`src/rtl/loader_pkg.sv`:
```
`default_nettype none
// +-------------------------------------------------------------------------+
// | loader_pkg : shared constants and state codes for the UART loader       |
// | Revision   : 1.0                                                        |
// +-------------------------------------------------------------------------+
package loader_pkg;

  localparam logic [7:0] SYNC_BYTE = 8'hA5;

  typedef logic [2:0] state_t;
  localparam state_t S_IDLE   = 3'd0;
  localparam state_t S_LEN_HI = 3'd1;
  localparam state_t S_LEN_LO = 3'd2;
  localparam state_t S_DAT_HI = 3'd3;
  localparam state_t S_DAT_LO = 3'd4;
  localparam state_t S_CSUM   = 3'd5;

  function automatic int clks_per_bit(input int clk_hz, input int baud);
    return clk_hz / baud;
  endfunction

  localparam int CLKS_PER_BIT = clks_per_bit(50_000_000, 115_200);

endpackage
`default_nettype wire

```
`src/rtl/uart_rx.sv`:
```
`default_nettype none
// +-------------------------------------------------------------------------+
// | uart_rx  : 8N1 receiver with 2-flop synchronizer and glitch rejection   |
// | Revision : 1.0                                                          |
// +-------------------------------------------------------------------------+
module uart_rx #(
  parameter int CLKS_PER_BIT = 10
) (
  input  logic       clk,
  input  logic       rst,
  input  logic       rxd,
  output logic [7:0] rx_byte,
  output logic       rx_valid,
  output logic       rx_ferr
);

  localparam int CW = $clog2(CLKS_PER_BIT + 1);
  localparam logic [CW-1:0] LAST = CW'(CLKS_PER_BIT - 1);
  localparam logic [CW-1:0] HALF = CW'(CLKS_PER_BIT / 2 - 1);

  localparam logic [1:0] RX_IDLE  = 2'd0;
  localparam logic [1:0] RX_START = 2'd1;
  localparam logic [1:0] RX_DATA  = 2'd2;
  localparam logic [1:0] RX_STOP  = 2'd3;

  // [1:0] is the synchronizer, [2] is history for falling-edge detection
  logic [2:0]    sync_q;
  logic [1:0]    st_q;
  logic [CW-1:0] cnt_q;
  logic [2:0]    bit_q;
  logic [7:0]    sh_q;
  logic          valid_q;
  logic          ferr_q;

  logic w_rx;
  logic w_prev;
  assign w_rx   = sync_q[1];
  assign w_prev = sync_q[2];

  always_ff @(posedge clk) begin
    if (!rst) begin
      sync_q  <= 3'b111;
      st_q    <= RX_IDLE;
      cnt_q   <= '0;
      bit_q   <= '0;
      sh_q    <= '0;
      valid_q <= 1'b0;
      ferr_q  <= 1'b0;
    end else begin
      sync_q  <= {sync_q[1:0], rxd};
      valid_q <= 1'b0;
      case (st_q)
        RX_IDLE: begin
          if (w_prev && !w_rx) begin
            cnt_q <= '0;
            st_q  <= RX_START;
          end
        end
        RX_START: begin
          if (cnt_q == HALF) begin
            cnt_q <= '0;
            bit_q <= '0;
            st_q  <= w_rx ? RX_IDLE : RX_DATA;
          end else begin
            cnt_q <= cnt_q + CW'(1);
          end
        end
        RX_DATA: begin
          if (cnt_q == LAST) begin
            cnt_q <= '0;
            sh_q  <= {w_rx, sh_q[7:1]};
            bit_q <= bit_q + 3'd1;
            if (bit_q == 3'd7) st_q <= RX_STOP;
          end else begin
            cnt_q <= cnt_q + CW'(1);
          end
        end
        RX_STOP: begin
          if (cnt_q == LAST) begin
            cnt_q   <= '0;
            valid_q <= 1'b1;
            ferr_q  <= !w_rx;
            st_q    <= RX_IDLE;
          end else begin
            cnt_q <= cnt_q + CW'(1);
          end
        end
        default: st_q <= RX_IDLE;
      endcase
    end
  end

  assign rx_byte  = sh_q;
  assign rx_valid = valid_q;
  assign rx_ferr  = ferr_q;

endmodule
`default_nettype wire

```
`src/rtl/uart_prog_loader.sv`:
```
`default_nettype none
// +-------------------------------------------------------------------------+
// | uart_prog_loader : framed UART loader writing the 16-bit instr memory   |
// | Revision         : 1.0                                                  |
// +-------------------------------------------------------------------------+
module uart_prog_loader
  import loader_pkg::*;
#(
  parameter int CLK_HZ      = 50_000_000,
  parameter int BAUD        = 115_200,
  parameter int MAX_WORDS   = 4096,
  parameter int TIMEOUT_CYC = 16 * (CLK_HZ / BAUD) * 10
) (
  input  logic        clk,
  input  logic        rst,
  input  logic        rxd,
  output logic [15:0] mem_addr,
  output logic [15:0] mem_data,
  output logic        mem_wren,
  output logic        cpu_hold,
  output logic        busy,
  output logic        done,
  output logic        err,
  output logic [15:0] word_count
);

  localparam int CPB = clks_per_bit(CLK_HZ, BAUD);
  localparam int TW  = $clog2(TIMEOUT_CYC + 1);
  localparam logic [15:0] MAX_N = 16'(MAX_WORDS);

  logic [7:0] rx_byte;
  logic       rx_valid;
  logic       rx_ferr;

  uart_rx #(.CLKS_PER_BIT(CPB)) u_rx (
    .clk      (clk),
    .rst      (rst),
    .rxd      (rxd),
    .rx_byte  (rx_byte),
    .rx_valid (rx_valid),
    .rx_ferr  (rx_ferr)
  );

  state_t        state_q, state_d;
  logic [15:0]   len_q, len_d;
  logic [7:0]    hi_q, hi_d;
  logic [7:0]    sum_q, sum_d;
  logic [15:0]   wc_q, wc_d;
  logic [TW-1:0] tmo_q, tmo_d;
  logic          done_q, done_d;
  logic          err_q, err_d;
  logic [15:0]   addr_q, addr_d;
  logic [15:0]   data_q, data_d;
  logic          wren_q, wren_d;

  logic [15:0] w_len_n;
  assign w_len_n = {len_q[15:8], rx_byte};

  always_comb begin
    state_d = state_q;
    len_d   = len_q;
    hi_d    = hi_q;
    sum_d   = sum_q;
    wc_d    = wc_q;
    done_d  = done_q;
    err_d   = err_q;
    addr_d  = addr_q;
    data_d  = data_q;
    wren_d  = 1'b0;
    tmo_d   = (state_q == S_IDLE) ? '0 : tmo_q + TW'(1);
    if (rx_valid) begin
      // tmo counts cycles since the last rx_valid, so it restarts at one
      tmo_d = TW'(1);
      if (state_q != S_IDLE && rx_ferr) begin
        err_d   = 1'b1;
        state_d = S_IDLE;
      end else begin
        case (state_q)
          S_IDLE: begin
            if (!rx_ferr && rx_byte == SYNC_BYTE) begin
              done_d  = 1'b0;
              err_d   = 1'b0;
              wc_d    = '0;
              sum_d   = '0;
              state_d = S_LEN_HI;
            end
          end
          S_LEN_HI: begin
            len_d   = {rx_byte, 8'h00};
            state_d = S_LEN_LO;
          end
          S_LEN_LO: begin
            len_d = w_len_n;
            if (w_len_n > MAX_N) begin
              err_d   = 1'b1;
              state_d = S_IDLE;
            end else if (w_len_n == 16'd0) begin
              state_d = S_CSUM;
            end else begin
              state_d = S_DAT_HI;
            end
          end
          S_DAT_HI: begin
            hi_d    = rx_byte;
            sum_d   = sum_q + rx_byte;
            state_d = S_DAT_LO;
          end
          S_DAT_LO: begin
            addr_d  = wc_q;
            data_d  = {hi_q, rx_byte};
            wren_d  = 1'b1;
            wc_d    = wc_q + 16'd1;
            sum_d   = sum_q + rx_byte;
            state_d = (wc_q + 16'd1 == len_q) ? S_CSUM : S_DAT_HI;
          end
          S_CSUM: begin
            done_d  = (rx_byte == sum_q);
            err_d   = (rx_byte != sum_q);
            state_d = S_IDLE;
          end
          default: state_d = S_IDLE;
        endcase
      end
    end else if (state_q != S_IDLE && tmo_q == TW'(TIMEOUT_CYC - 1)) begin
      err_d   = 1'b1;
      tmo_d   = '0;
      state_d = S_IDLE;
    end
  end

  always_ff @(posedge clk) begin
    if (!rst) begin
      state_q <= S_IDLE;
      len_q   <= '0;
      hi_q    <= '0;
      sum_q   <= '0;
      wc_q    <= '0;
      tmo_q   <= '0;
      done_q  <= 1'b0;
      err_q   <= 1'b0;
      addr_q  <= '0;
      data_q  <= '0;
      wren_q  <= 1'b0;
    end else begin
      state_q <= state_d;
      len_q   <= len_d;
      hi_q    <= hi_d;
      sum_q   <= sum_d;
      wc_q    <= wc_d;
      tmo_q   <= tmo_d;
      done_q  <= done_d;
      err_q   <= err_d;
      addr_q  <= addr_d;
      data_q  <= data_d;
      wren_q  <= wren_d;
    end
  end

  assign mem_addr   = addr_q;
  assign mem_data   = data_q;
  assign mem_wren   = wren_q;
  assign cpu_hold   = (state_q != S_IDLE);
  assign busy       = (state_q != S_IDLE);
  assign done       = done_q;
  assign err        = err_q;
  assign word_count = wc_q;

endmodule
`default_nettype wire
```
`config.mk`:
```
export PLATFORM = asap7
export DESIGN_NAME = uart_prog_loader
export DESIGN_NICKNAME = d
export VERILOG_FILES = /design/src/rtl/loader_pkg.sv /design/src/rtl/uart_rx.sv /design/src/rtl/uart_prog_loader.sv
export SDC_FILE = /design/constraint.sdc
export NUM_CORES = 1
export LEC_CHECK = 0
export ABC_AREA = 0
export BUFFER_PORTS_ARGS = -buffer_cell BUFx2_ASAP7_75t_R
export CAP_MARGIN = 20
export CORE_MARGIN = 0.5
export CORE_UTILIZATION = 55
export CORNER = TC
export DETAILED_ROUTE_END_ITERATION = 8
export PLACE_DENSITY = 0.73
export SLEW_MARGIN = 20
export SYNTH_ARGS = -nofsm -noshare
export SYNTH_HDL_FRONTEND = slang
export SYNTH_SLANG_ARGS = --single-unit
```
`constraint.sdc`:
```
# times in ps, capacitances in fF
create_clock -name clk -period 680 [get_ports clk]
set_input_delay 136 -clock clk [delete_from_list [all_inputs] [get_ports clk]]
set_output_delay 136 -clock clk [all_outputs]
set_load 1 [all_outputs]
```
`asap7_excerpts/config.mk`:
```
# Some lines of asap7/config.mk
# The design's config.mk overrides what is set with ?=.
export DONT_USE_CELLS          = *x1p*_ASAP7* *xp*_ASAP7*
export DONT_USE_CELLS          += SDF* ICG*
export IO_PLACER_H             ?= M4
export IO_PLACER_V             ?= M5
export MIN_ROUTING_LAYER       ?= M2
export MIN_CLK_ROUTING_LAYER   ?= M4
export MAX_ROUTING_LAYER       ?= M7
```
`asap7_excerpts/tech.lef`:
```
# Some lines of asap7/lef/asap7_tech_1x_201209.lef
LAYER M1
  TYPE ROUTING ;
  DIRECTION VERTICAL ;
  PITCH 0.036 ;
  WIDTH 0.018 ;
END M1
LAYER M2
  TYPE ROUTING ;
  DIRECTION HORIZONTAL ;
  WIDTH 0.018 ;
  PITCH 0.045 0.036 ;
END M2
LAYER M3
  TYPE ROUTING ;
  DIRECTION VERTICAL ;
  PITCH 0.036 ;
  WIDTH 0.018 ;
END M3
LAYER M4
  TYPE ROUTING ;
  DIRECTION HORIZONTAL ;
  PITCH 0.048 ;
  WIDTH 0.024 ;
END M4
LAYER M5
  TYPE ROUTING ;
  DIRECTION VERTICAL ;
  PITCH 0.048 ;
  WIDTH 0.024 ;
END M5
LAYER M6
  TYPE ROUTING ;
  DIRECTION HORIZONTAL ;
  PITCH 0.064 ;
  WIDTH 0.032 ;
END M6
LAYER M7
  TYPE ROUTING ;
  DIRECTION VERTICAL ;
  PITCH 0.064 ;
  WIDTH 0.032 ;
  TYPE ROUTING ;
  DIRECTION VERTICAL ;
END M7
# Some lines of asap7/lef/asap7sc7p5t_28_R_1x_220121a.lef
SITE asap7sc7p5t
  CLASS CORE ;
  SIZE 0.054 BY 0.270 ;
END asap7sc7p5t
```
`asap7_excerpts/setRC.tcl`:
```
# Some lines of asap7/setRC.tcl
# kohm/um and fF/um, for estimates until the routed wires are extracted.
set_layer_rc -layer M2 -resistance 4.62311E-02 -capacitance 1.84542E-01
set_layer_rc -layer M3 -resistance 3.63251E-02 -capacitance 1.53955E-01
set_layer_rc -layer M4 -resistance 2.03083E-02 -capacitance 1.89434E-01
set_layer_rc -layer M5 -resistance 1.93005E-02 -capacitance 1.71593E-01
set_layer_rc -layer M6 -resistance 1.18619E-02 -capacitance 1.76146E-01
set_layer_rc -layer M7 -resistance 1.25311E-02 -capacitance 1.47030E-01
set_wire_rc -signal -resistance 3.23151E-02 -capacitance 1.73323E-01
set_wire_rc -clock -resistance 5.13971E-02 -capacitance 1.44549E-01
```
`asap7_excerpts/cells.lib`:
```
/* Parts of the Liberty data used for synthesis and timing (excerpt, values as in the source).
   Cells: for some kinds of gate, the type with the most total area after synthesis (run 1). Some
   cells of the worst setup path after synthesis (run 1) are included. Delay tables are given for
   some arcs of that path, cut to the rows and columns near its slews and loads. Of an arc's
   conditions, only those that set its delay on the path are kept. Further tables are examples, with
   their first few index points only. All files have the units and conditions of the first.
   Everything else is left out. */
/* asap7/lib/NLDM/asap7sc7p5t_AO_RVT_TT_nldm_211120.lib.gz */
library (asap7sc7p5t_AO_RVT_TT_nldm_211120) {
  delay_model : table_lookup;
  capacitive_load_unit (1,ff);
  leakage_power_unit : "1pW";
  time_unit : "1ps";
  voltage_unit : "1V";
  input_threshold_pct_fall : 50;
  input_threshold_pct_rise : 50;
  nom_temperature : 25;
  nom_voltage : 0.7;
  output_threshold_pct_fall : 50;
  output_threshold_pct_rise : 50;
  slew_lower_threshold_pct_fall : 10;
  slew_lower_threshold_pct_rise : 10;
  slew_upper_threshold_pct_fall : 90;
  slew_upper_threshold_pct_rise : 90;
  operating_conditions (PVT_0P7V_25C) {
    process : 1;
    temperature : 25;
    voltage : 0.7;
  }
  cell (AO21x1_ASAP7_75t_R) {
    area : 0.08748;
    leakage_power () {
      value : 121.333;
    }
    pin (Y) {
      direction : output;
      function : "(A1 * A2) + (B)";
      max_capacitance : 46.08;
    }
    pin (A1) {
      direction : input;
      capacitance : 0.556025;
    }
    pin (A2) {
      direction : input;
      capacitance : 0.57002;
    }
    pin (B) {
      direction : input;
      capacitance : 0.570737;
    }
  }
}
/* asap7/lib/NLDM/asap7sc7p5t_OA_RVT_TT_nldm_211120.lib.gz */
library (asap7sc7p5t_OA_RVT_TT_nldm_211120) {
  lu_table_template (delay_template_7x7_x1) {
    variable_1 : input_net_transition;
    variable_2 : total_output_net_capacitance;
  }
  cell (OA211x2_ASAP7_75t_R) {
    area : 0.11664;
    leakage_power () {
      value : 158.446;
    }
    pin (Y) {
      direction : output;
      function : "(A1 * B * C) + (A2 * B * C)";
      max_capacitance : 92.16;
    }
    pin (A1) {
      direction : input;
      capacitance : 0.488092;
    }
    pin (A2) {
      direction : input;
      capacitance : 0.516908;
    }
    pin (B) {
      direction : input;
      capacitance : 0.393812;
    }
    pin (C) {
      direction : input;
      capacitance : 0.404454;
    }
  }
  cell (OA21x2_ASAP7_75t_R) {
    area : 0.10206;
    pin (Y) {
      direction : output;
      function : "(A1 * B) + (A2 * B)";
      max_capacitance : 92.16;
      timing () {
        related_pin : "A1";
        timing_sense : positive_unate;
        timing_type : combinational;
        cell_rise (delay_template_7x7_x1) {
          index_1 ("10, 20, 40");
          index_2 ("1.44, 2.88, 5.76");
          values ( \
            "22.5516, 26.2269, 32.6024", \
            "25.8528, 29.4723, 35.859", \
            "31.4207, 35.1185, 41.488" \
          );
        }
      }
    }
    pin (A1) {
      direction : input;
      capacitance : 0.554684;
    }
    pin (A2) {
      direction : input;
      capacitance : 0.584891;
    }
    pin (B) {
      direction : input;
      capacitance : 0.572654;
    }
  }
}
/* asap7/lib/NLDM/asap7sc7p5t_SEQ_RVT_TT_nldm_220123.lib */
library (asap7sc7p5t_SEQ_RVT_TT_nldm_220123) {
  lu_table_template (delay_template_7x7) {
    variable_1 : input_net_transition;
    variable_2 : total_output_net_capacitance;
  }
  power_lut_template (passive_power_template_7x1) {
    variable_1 : input_transition_time;
  }
  cell (DFFHQNx1_ASAP7_75t_R) {
    area : 0.2916;
    leakage_power () {
      value : 229.737;
    }
    pin (QN) {
      direction : output;
      function : "IQN";
      max_capacitance : 46.08;
      timing () {
        related_pin : "CLK";
        timing_sense : non_unate;
        timing_type : rising_edge;
        cell_fall (delay_template_7x7) {
          index_1 ("5, 10");
          index_2 ("2.88, 5.76");
          values ( \
            "58.9449, 71.3712", \
            "60.6831, 73.1098" \
          );
        }
      }
    }
    pin (CLK) {
      direction : input;
      capacitance : 0.474736;
      internal_power () {
        when : "(!D * !QN)";
        fall_power (passive_power_template_7x1) {
          index_1 ("5, 10, 20");
          values ( \
            "0.573837, 0.570405, 0.564506" \
          );
        }
      }
    }
    pin (D) {
      direction : input;
      capacitance : 0.558822;
    }
    ff (IQN,IQNN) {
      clocked_on : "CLK";
      next_state : "!D";
    }
  }
}
/* asap7/lib/NLDM/asap7sc7p5t_SIMPLE_RVT_TT_nldm_211120.lib.gz */
library (asap7sc7p5t_SIMPLE_RVT_TT_nldm_211120) {
  lu_table_template (delay_template_7x7_x1) {
    variable_1 : input_net_transition;
    variable_2 : total_output_net_capacitance;
  }
  cell (AND3x1_ASAP7_75t_R) {
    area : 0.08748;
    leakage_power () {
      value : 100.76;
    }
    pin (Y) {
      direction : output;
      function : "(A * B * C)";
      max_capacitance : 46.08;
    }
    pin (A) {
      direction : input;
      capacitance : 0.589755;
    }
    pin (B) {
      direction : input;
      capacitance : 0.553015;
    }
    pin (C) {
      direction : input;
      capacitance : 0.55229;
    }
  }
  cell (FAx1_ASAP7_75t_R) {
    area : 0.20412;
    pin (CON) {
      direction : output;
      function : "(!A * !B) + (!A * !CI) + (!B * !CI)";
      max_capacitance : 46.08;
      timing () {
        related_pin : "CI";
        timing_sense : negative_unate;
        timing_type : combinational;
        when : "(!A * B)";
        cell_rise (delay_template_7x7_x1) {
          index_1 ("10, 20, 40, 80");
          index_2 ("0.72, 1.44, 2.88, 5.76");
          values ( \
            "20.0723, 25.8776, 37.3081, 60.1437", \
            "23.0903, 28.9828, 40.3977, 63.193", \
            "29.4827, 35.5839, 47.0042, 69.6555", \
            "38.4409, 46.6601, 60.2238, 83.0802" \
          );
        }
      }
    }
    pin (SN) {
      direction : output;
      function : "(A * B * !CI) + (A * !B * CI) + (!A * B * CI) + (!A * !B * !CI)";
      max_capacitance : 46.08;
    }
    pin (A) {
      direction : input;
      capacitance : 1.82696;
    }
    pin (B) {
      direction : input;
      capacitance : 1.99671;
    }
    pin (CI) {
      direction : input;
      capacitance : 1.49446;
    }
  }
  cell (NOR2x1_ASAP7_75t_R) {
    area : 0.08748;
    pin (Y) {
      direction : output;
      function : "(!A * !B)";
      max_capacitance : 46.08;
      timing () {
        related_pin : "B";
        timing_sense : negative_unate;
        timing_type : combinational;
        cell_rise (delay_template_7x7_x1) {
          index_1 ("10, 20");
          index_2 ("0.72, 1.44");
          values ( \
            "9.71345, 12.7294", \
            "12.2779, 15.8252" \
          );
        }
      }
    }
    pin (A) {
      direction : input;
      capacitance : 1.00136;
    }
    pin (B) {
      direction : input;
      capacitance : 1.01718;
    }
  }
  cell (OR2x2_ASAP7_75t_R) {
    area : 0.08748;
    pin (Y) {
      direction : output;
      function : "(A) + (B)";
      max_capacitance : 92.16;
      timing () {
        related_pin : "A";
        timing_sense : positive_unate;
        timing_type : combinational;
        cell_fall (delay_template_7x7_x1) {
          index_1 ("10, 20, 40");
          index_2 ("1.44, 2.88");
          values ( \
            "24.6665, 28.09", \
            "27.2694, 30.695", \
            "31.9169, 35.3714" \
          );
        }
      }
    }
    pin (A) {
      direction : input;
      capacitance : 0.506717;
    }
    pin (B) {
      direction : input;
      capacitance : 0.520764;
    }
  }
  cell (XNOR2x2_ASAP7_75t_R) {
    area : 0.16038;
    leakage_power () {
      value : 236.537;
    }
    pin (Y) {
      direction : output;
      function : "(A * B) + (!A * !B)";
      max_capacitance : 92.16;
    }
    pin (A) {
      direction : input;
      capacitance : 0.972655;
    }
    pin (B) {
      direction : input;
      capacitance : 0.940348;
    }
  }
}
```
Cells and area after synthesis (run 1), for the excerpt's cell types
{"cell_type": "DFFHQNx1", "count": 130, "total_area_um2": 37.908}
{"cell_type": "OA211x2", "count": 67, "total_area_um2": 7.815}
{"cell_type": "XNOR2x2", "count": 36, "total_area_um2": 5.774}
{"cell_type": "AO21x1", "count": 54, "total_area_um2": 4.724}
{"cell_type": "AND3x1", "count": 51, "total_area_um2": 4.461}
{"cell_type": "OA21x2", "count": 23, "total_area_um2": 2.347}
{"cell_type": "OR2x2", "count": 23, "total_area_um2": 2.012}
{"cell_type": "NOR2x1", "count": 21, "total_area_um2": 1.837}
{"cell_type": "FAx1", "count": 4, "total_area_um2": 0.816}
{"cell_type": "other types (22)", "count": 320, "total_area_um2": 26.200}
{"cell_type": "total", "count": 729, "total_area_um2": 93.895}

Slew, load and delay along the worst setup path after synthesis (run 1)
No wires, ideal clock.
{"block": "synth_launch", "kind": "register -> register", "launch_clk_at_ps": 0.0}
{"cell_type": "DFFHQNx1", "pins": "CLK->QN", "edge_in_out": "rise->fall", "input_slew_ps": 0.0, "output_load_fF": 3.07, "arc_delay_ps": 58.0}
{"cell_type": "OR2x2", "pins": "A->Y", "edge_in_out": "fall->fall", "input_slew_ps": 36.2, "output_load_fF": 1.49, "arc_delay_ps": 31.2}
{"cell_type": "FAx1", "pins": "CI->CON", "edge_in_out": "fall->rise", "input_slew_ps": 11.9, "output_load_fF": 1.49, "arc_delay_ps": 26.9}
{"cell_type": "FAx1", "pins": "CI->CON", "edge_in_out": "rise->fall", "input_slew_ps": 50.0, "output_load_fF": 1.92, "arc_delay_ps": 35.0}
{"cell_type": "MAJx2", "pins": "C->Y", "edge_in_out": "fall->fall", "input_slew_ps": 43.8, "output_load_fF": 1.79, "arc_delay_ps": 38.4}
{"cell_type": "MAJx2", "pins": "C->Y", "edge_in_out": "fall->fall", "input_slew_ps": 14.2, "output_load_fF": 0.62, "arc_delay_ps": 27.9}
{"cell_type": "INVx1", "pins": "A->Y", "edge_in_out": "fall->rise", "input_slew_ps": 10.1, "output_load_fF": 1.49, "arc_delay_ps": 11.9}
{"cell_type": "FAx1", "pins": "CI->CON", "edge_in_out": "rise->fall", "input_slew_ps": 16.0, "output_load_fF": 1.49, "arc_delay_ps": 22.3}
{"cell_type": "FAx1", "pins": "CI->CON", "edge_in_out": "fall->rise", "input_slew_ps": 36.5, "output_load_fF": 0.94, "arc_delay_ps": 30.2}
{"cell_type": "XNOR2x2", "pins": "B->Y", "edge_in_out": "rise->fall", "input_slew_ps": 42.6, "output_load_fF": 1.12, "arc_delay_ps": 41.7}
{"cell_type": "OA21x2", "pins": "A2->Y", "edge_in_out": "fall->fall", "input_slew_ps": 11.3, "output_load_fF": 1.01, "arc_delay_ps": 24.5}
{"cell_type": "NOR2x1", "pins": "B->Y", "edge_in_out": "fall->rise", "input_slew_ps": 10.3, "output_load_fF": 0.55, "arc_delay_ps": 9.1}
{"cell_type": "OA21x2", "pins": "A1->Y", "edge_in_out": "rise->rise", "input_slew_ps": 13.0, "output_load_fF": 0.56, "arc_delay_ps": 21.3}
{"block": "synth_capture", "arrival_time_ps": 378.4, "required_time_ps": 661.9, "path_slack_ps": 283.5}

==> results.yml, run 1 <==
setup_path:
  slowest_delay_ps: 93
  crit_type: "reg -> out"
  arrival_ps: 333
  cp-startpoint: "state_q[0]$_SDFFE_PN0P_"
  r2r_start: "state_q[0]$_SDFFE_PN0P_"
  rrSetupSlack_ps: 217
  critical_path_required_ps: 544
  cp_top_family: "buffers and inverters"
  endpoint_kind: "output pin"
  worst_r2r_path_depth: 7
  worst-path-max-fanout: 13
  crit_path_top_delay_cell: "DFFHQNx1"
  cp_num_buf_inv: 2
  critPathLaunchType: "flop"
  reg2reg_to: "sum_q[7]$_SDFFE_PN0P_"
  crit_chain: "AND3x1, INVx1, BUFx2"
global_route:
  grt_pass1_wl_microns: 2780
  grt_remaining_overflow: 0
  grt_util_all_layers_pct: 10.9
  first_global_vias: 5882
  grt_max_degree: 58
min_path:
  hp-start: "u_rx.sync_q[0]$_SDFF_PN1_"
  min_path_type: "reg -> reg"
  min_to: "u_rx.sync_q[1]$_SDFF_PN1_"
  hold_depth: 1
die:
  die_h_microns: 14.1
  fp.dieW_microns: 14.1
  ios: 56
  num_rows: 48
  dieArea_sq_um: 198
  fp.coreArea_sq_um: 169
  initial_core_util_pct: 55.7
cells_and_area:
  finalNetCount: 770
  antennaDiodeCount: 0
  seq_area_sq_um: 37.9
  area_growth_pct: 10.2
  layout-drive-gt1-share_pct: 35.3
  multi_input_area_sq_um: 48.8
  num-fill-cells: 845
synthesis:
  avgSynthCellArea_sq_um: 0.129
  yosysTopAreaCellShare_pct: 40.4
  ys_top_cells_by_count: "130 x DFFHQNx1, 92 x INVx1, 67 x OA211x2"
  synth-main-ff-cell: "DFFHQNx1"
  ys_seq_area_share_pct: 40.4
  syn-cell-area_sq_um: 93.9
  ys_async_sr_fraction_pct: 0
  synth_top_area_cell: "DFFHQNx1"
  synth_seq_cells: 130
  postSynthCellCount: 729
  synth_area_leaders: "DFFHQNx1 40%, OA211x2 8.3%, XNOR2x2 6.1%"
  yosys_warnings: 1
  synth_most_common_cell: "DFFHQNx1"
  synth_cell_types: 31
  syn_nets: 736
routing:
  vias_per_cell: 7.38
  ant_nets: 0
  drt_iter0_drc: 178
  vias: 6435
  wl_per_cell_microns: 1.96
  dr.pass1.iters: 4
  drt-total-wl_microns: 1710
  drc_errors: 0
sta:
  worst_slack_ps: 211
  setup_viol: 0
  min_period_over_period_pct: 69.0
  grt_setup_unrepaired: "false"
  drv_slew: 0
  tightest_slew_ps: 178
  setup_tns_ps: 0
  finalHoldViolations: 0
  fin_skew_ps: 5.26
  maxSlewHeadroom_pct: 44.5
  fmax_mhz: 2130
  period_needed_ps: 469
run:
  maxCapViolations: 0
cts:
  numCtsBuffers: 17
  clk_path_buf_depth: 2
  cts-root-buf: "BUFx4"
  cts_setup_buffers: 0
  cts_tree: "built"
  ctsHoldBuffers: 0
  clkTransAtPathRegs_ps: 14
  ctsResizeCount: 0
  htreeDepth: 4
  cts.sinks: 130
  clock_latency_ps: 84
power_and_ir_drop:
  power.density_nw_per_um2: 4830
  p_leak_uw: 0.109
  ir_worst_vdd_uv: 1850
run_status:
  status: "finished clean"
place:
  io_buffer_count: 55
  dp_slack_ps: 220
  hpwl_microns: 1190
  gp_congestion: 0.572
## flip-flops by register name, indices dropped and copies added (netlist names), 2 cells and up
| signal | count |
|---|---|
| tmo_q | 17 |
| len_q | 16 |
| mem_addr | 16 |
| mem_data | 16 |
| word_count | 16 |
| u_rx.cnt_q | 9 |
| hi_q | 8 |
| sum_q | 8 |
| u_rx.rx_byte | 8 |
| state_q | 3 |
| u_rx.bit_q | 3 |
| u_rx.sync_q | 3 |
| u_rx.st_q | 2 |
## power by group
group          internal, uW  switching, uW
clock                   165           92.3
combinational          4.14           6.68
sequential              229           2.30
total                   398            101
## kinds of logic after synthesis
group	synth area share (%)
adders and majority gates	1.15
AOI/OAI and AO/OA	20.0
buffers and inverters	7.67
and+or+nand+nor	23.2
DFF	40.4
xor gates and xnor gates	7.56
## how the worst max path moves through the flow
stage                            endpoint  slack [ps]  cells after the start
floorplan           sum_q[7]$_SDFFE_PN0P_         284                     12
global placement    sum_q[4]$_SDFFE_PN0P_         227                      7
detailed placement  sum_q[4]$_SDFFE_PN0P_         220                      7
CTS                                  busy         210                      3
global route                     cpu_hold         194                      3
finish                               busy         211                      3
## per-stage QoR
stage / power (uW) / cell area (sq um) / cells / utilization, % / hold slack (ps)
2_1_floorplan: 249 / 93.9 / 729 / - / 45.7
3_3_place_gp: 249 / 97.7 / 840 / 57.9 / 46.7
3_5_place_dp: 250 / 97.7 / 840 / 57.9 / 46.5
4_1_cts: 502 / 103 / 872 / 61.3 / 46.5
5_1_grt: 509 / 103 / 872 / 61.3 / 48.9
6_report: 500 / 103 / 872 / 61.3 / 46.1
## layout by cell type (no fill, tap or decap), drive strengths merged
master,count
XOR2,5
OAI21,13
OR4,9
NOR3,3
AND3,51
NOR2,21
MAJ,2
AND4,12
OA21,23
INV,96
XNOR2,39
DFFHQN,130
OA211,67
AO32,12
FA,4
AOI21,6
AO21,54
AND5,8
OR3,29
AND2,27
BUF,85
AOI211,1
OR2,23
NAND2,51
OR5,4
OAI22,1
## per-layer routing
metal / up-vias / routed length [microns] / GRT usage (%)
M7: - / 0 / 0
M2: 3514 / 721 / 26.3
M1: 2552 / - / -
M6: 0 / 0 / 0
M5: 0 / 35 / 2.83
M4: 55 / 122 / 2.76
M3: 314 / 829 / 21.2
## final cells by class
cell class / instances / area share (%)
multi-input combinational: 465 / 47.2
sequential: 130 / 36.6
clock buffer: 28 / 5.24
timing repair buffer: 57 / 4.05
inverter: 92 / 3.89
tap: 96 / 2.71
clock inverter: 4 / 0.310
Power figures use the tool's default switching activity.
==> run 2: changes to the inputs <==
Settings changed: PLACE_DENSITY 0.73 to 0.76.
Clock period 680 ps to 380 ps, I/O delays scaled along.
==> results.yml, run 2 (synthesized netlist as in run 1, its figures left out) <==
run_status:
  status: "finished, violations left"
  violations: "negative setup slack"
setup_path:
  cp_num_buf_inv: 1
  rrSetupSlack_ps: -19
  critPathLaunchType: "flop"
  r2r_start: "u_rx.rx_byte[0]$_SDFFE_PN0P_"
  cp_top_family: "adder cells"
  reg2reg_to: "sum_q[7]$_SDFFE_PN0P_"
  crit_chain: "OR2x2, FAx1, FAx1, MAJx2, MAJx2, INVx2, FAx1, FAx1, XNOR2x2, OA21x2, NOR2x1, OA21x2"
  slowest_delay_ps: 55
  worst-path-max-fanout: 2
  crit_type: "reg -> reg"
  endpoint_kind: "flop"
  arrival_ps: 467
  cp_common_cell: "FAx1"
  crit_path_top_delay_cell: "DFFHQNx1"
  critical_path_required_ps: 448
  worst_r2r_path_depth: 12
die:
  die_h_microns: 14.1
  fp.coreArea_sq_um: 169
  initial_core_util_pct: 55.7
  dieArea_sq_um: 198
  num_rows: 48
  ios: 56
  fp.dieW_microns: 14.1
cts:
  htreeDepth: 4
  numCtsBuffers: 17
  cts-root-buf: "BUFx4"
  cts_tree: "built"
  cts.sinks: 130
  clock_latency_ps: 87
  clkTransAtPathRegs_ps: 16
  clk_path_buf_depth: 2
global_route:
  busiest_layer: "M2"
  use_m2_pct: 26.0
  grt_pass1_wl_microns: 2870
  use_m3_pct: 22.7
  grt_util_all_layers_pct: 11.2
  grt_max_degree: 42
  first_global_vias: 6275
  grt_remaining_overflow: 0
  gr-usage-m4_pct: 2.78
cells_and_area:
  area_growth_pct: 13.7
  finalNetCount: 802
  layout_commonest_cell: "DFFHQNx1"
  final_cell_mix: "130 x DFFHQNx1, 91 x INVx1, 67 x OA211x2"
  largest_register_ffs: 17
  top_register: "tmo_q"
  design_area_sq_um: 107
  antennaDiodeCount: 0
  final_util_pct: 63.3
  layout-drive-gt1-share_pct: 38.0
min_path:
  min_to: "u_rx.sync_q[0]$_SDFF_PN1_"
  hold_depth: 2
  min_path_type: "in -> reg"
  hp-start: "rxd"
sta:
  worst_slack_ps: -18.8
  fmax_mhz: 2510
  setup_viol: 2
  grt_setup_unrepaired: "true"
  finalHoldViolations: 0
  tightest_slew_ps: 117
  maxSlewHeadroom_pct: 63.3
  min_period_over_period_pct: 105
  fin_skew_ps: 9.04
  drv_slew: 0
  period_needed_ps: 399
routing:
  drc_errors: 0
  wl_per_cell_microns: 1.95
  drt-total-wl_microns: 1760
  dr.pass1.iters: 4
  vias: 6681
  vias_per_cell: 7.39
  drt_iter0_drc: 126
  ant_nets: 0
power_and_ir_drop:
  p_leak_uw: 0.116
  power.density_nw_per_um2: 8510
  totalPowerFinal_uw: 909
  ir_worst_vdd_uv: 2950
place:
  placed_area_sq_um: 100
  dp_slack_ps: -21.1
  gp_congestion: 0.561
  io_buffer_count: 55
  hpwl_microns: 1260
run:
  maxCapViolations: 0
run 2: routing by layer:
metal | up-vias | wire [microns]
M2 | 3617 | 689
M1 | 2619 | -
M5 | 0 | 53
M3 | 385 | 873
M4 | 60 | 142
M7 | - | 0
M6 | 0 | 0
run 2: worst max-delay path by stage:
stage / from / to / cells after the start
2_1_floorplan: sum_q[0]$_SDFFE_PN0P_ / sum_q[7]$_SDFFE_PN0P_ / 12
3_3_place_gp: u_rx.rx_byte[0]$_SDFFE_PN0P_ / sum_q[7]$_SDFFE_PN0P_ / 12
3_5_place_dp: u_rx.rx_byte[0]$_SDFFE_PN0P_ / sum_q[7]$_SDFFE_PN0P_ / 12
4_1_cts: u_rx.rx_byte[0]$_SDFFE_PN0P_ / sum_q[7]$_SDFFE_PN0P_ / 12
5_1_grt: u_rx.rx_byte[0]$_SDFFE_PN0P_ / sum_q[7]$_SDFFE_PN0P_ / 12
6_report: u_rx.rx_byte[0]$_SDFFE_PN0P_ / sum_q[7]$_SDFFE_PN0P_ / 12
run 2: what timing repair did:
| item | CTS | global route |
|---|---|---|
| setup buffers | 1 | 0 |
| endpoints found under the setup margin | 1 | 3 |
| pin swaps | 1 | 0 |
| hold buffers | 0 | 0 |
| gates resized for setup | 1 | 0 |
| hold endpoints to repair | 0 | 0 |
run 2: area by class of cell:
class                   count  area [sq um]
clock inverters            10          1.18
multi-input cells         465          48.8
inverters                  92          4.04
clock buffers              22          5.00
fillers                   854          61.9
flip-flops and latches    130          37.9
well taps                  96          2.80
repair buffers             89          7.04
run 2: report_power, final:
part	switching, uW	total [uW]	internal, uW
Clock	181	474	293
Sequential	1.91	412	410
Combinational	14.4	23.1	8.69
run 2: stage by stage:
stage                     TNS (ps)  instances  hold slack (ps)
final                        -18.9        904             11.6
after global routing         -48.9        904             6.05
after CTS                    -15.5        904             12.6
after detailed placement     -21.1        871             47.0
after global placement       -7.02        871             46.9
after floorplan              -16.5        729             45.7
==> run 3: changes to the inputs <==
Settings changed: CORE_MARGIN 0.5 to default.
==> results.yml, run 3 (synthesized netlist as in run 1, its figures left out) <==
global_route:
  grt_remaining_overflow: 0
  gr-usage-m4_pct: 3.06
  grt_util_all_layers_pct: 10.2
  use_m3_pct: 20.7
  grt_pass1_wl_microns: 3030
  grt_max_degree: 71
  first_global_vias: 6270
  use_m2_pct: 23.4
  busiest_layer: "M2"
run_status:
  status: "finished, violations left"
  violations: "negative setup slack"
power_and_ir_drop:
  totalPowerFinal_uw: 925
  p_leak_uw: 0.116
  power.density_nw_per_um2: 8670
  ir_worst_vdd_uv: 2840
routing:
  wl_per_cell_microns: 2.07
  drt-total-wl_microns: 1870
  drt_iter0_drc: 161
  vias: 6702
  vias_per_cell: 7.42
  dr.pass1.iters: 4
  ant_nets: 0
  drc_errors: 0
cells_and_area:
  num-fill-cells: 865
  layout-drive-gt1-share_pct: 37.9
  final_util_pct: 63.2
  design_area_sq_um: 107
  antennaDiodeCount: 0
  top_register: "tmo_q"
  finalNetCount: 801
  layout_commonest_cell: "DFFHQNx1"
  area_growth_pct: 13.6
  final_cell_mix: "130 x DFFHQNx1, 91 x INVx1, 67 x OA211x2"
  largest_register_ffs: 17
setup_path:
  worst-path-max-fanout: 2
  crit_type: "reg -> reg"
  critical_path_required_ps: 451
  endpoint_kind: "flop"
  critPathLaunchType: "flop"
  cp-startpoint: "u_rx.rx_byte[0]$_SDFFE_PN0P_"
  arrival_ps: 459
  r2r_start: "u_rx.rx_byte[0]$_SDFFE_PN0P_"
place:
  hpwl_microns: 1310
  placed_area_sq_um: 100
  io_buffer_count: 55
  gp_congestion: 0.564
sta:
  grt_setup_unrepaired: "true"
  fmax_mhz: 2580
  tightest_slew_ps: 119
  drv_slew: 0
  finalHoldViolations: 0
  min_period_over_period_pct: 102
  fin_skew_ps: 7.35
  setup_tns_ps: -8.21
  maxSlewHeadroom_pct: 62.9
  period_needed_ps: 388
  worst_slack_ps: -8.21
  setup_viol: 1
cts:
  clk_path_buf_depth: 2
  cts-root-buf: "BUFx4"
  cts.sinks: 130
  htreeDepth: 4
  numCtsBuffers: 17
  clkTransAtPathRegs_ps: 16
  clock_latency_ps: 87
  cts_tree: "built"
die:
  initial_core_util_pct: 55.7
  dieArea_sq_um: 227
  ios: 56
  die_h_microns: 15.1
  fp.dieW_microns: 15.1
  num_rows: 48
  fp.coreArea_sq_um: 169
min_path:
  hp-start: "rxd"
  min_path_type: "in -> reg"
run:
  maxCapViolations: 0
## run 3: cell types whose count changed in the layout (fill, tap and decap cells not counted)
cell          change
INVx6             +1
BUFx3             -1
CKINVDCx5p33      -1
BUFx10            +1
INVx5             +1
INVx3             -2
## run 3: timing repair
action                                  in CTS  in global routing
pin swaps                                    1                  1
hold buffers                                 0                  0
resized for setup                            1                  0
endpoints found under the setup margin       1                  1
setup buffers                                1                  0
## run 3: final timing paths
kind	to	cells after the start	slack (ps)
worst max-delay path	sum_q[7]$_SDFFE_PN0P_	12	-8
worst min-delay path	u_rx.sync_q[0]$_SDFF_PN1_	2	12
worst max register to register	sum_q[7]$_SDFFE_PN0P_	12	-8
worst min register to register	u_rx.sync_q[1]$_SDFF_PN1_	1	46
## run 3: power by group
| part | leakage, uW | switching [uW] | internal, uW | total [uW] |
|---|---|---|---|---|
| registers | 0.0284 | 1.93 | 410 | 411 |
| logic | 0.0784 | 14.5 | 8.49 | 23.1 |
| clock network | 0.00911 | 187 | 304 | 490 |
| total | 0.116 | 203 | 722 | 925 |
## run 3: final cells by class
class                   instances  area (sq um)  share of cell area (%)
inverters                      92          4.04                    3.79
repair buffers                 88          6.95                    6.52
flip-flops and latches        130          37.9                    35.6
multi-input cells             465          48.8                    45.8
clock buffers                  23          5.21                    4.88
clock inverters                 9         0.933                   0.875
well taps                      96          2.80                    2.63
## run 3: metrics by stage
step | setup slack (ps) | instances | hold WS (ps)
after CTS | -10.5 | 903 | 9.17
after global routing | -19.0 | 903 | 6.59
after detailed placement | -12.0 | 870 | 46.0
final | -8.21 | 903 | 12.0
after global placement | -5.64 | 870 | 45.8
after floorplan | -16.5 | 729 | 45.7
## run 3: layer usage
layer | routed length, microns | part of all wire (%)
M7 | 0 | 0
M6 | 0 | 0
M5 | 36 | 1.9
M4 | 170 | 9.1
M3 | 951 | 51
M2 | 715 | 38
## run 3: critical path, cell delays in order (launching register included)
cell and delay (ps):
DFFHQNx1 52, OR2x2 28, FAx1 28, FAx1 34, MAJx2 38, MAJx2 29
INVx2 9, FAx1 22, FAx1 32, XNOR2x2 42, OA21x2 25, NOR2x1 9
OA21x2 22
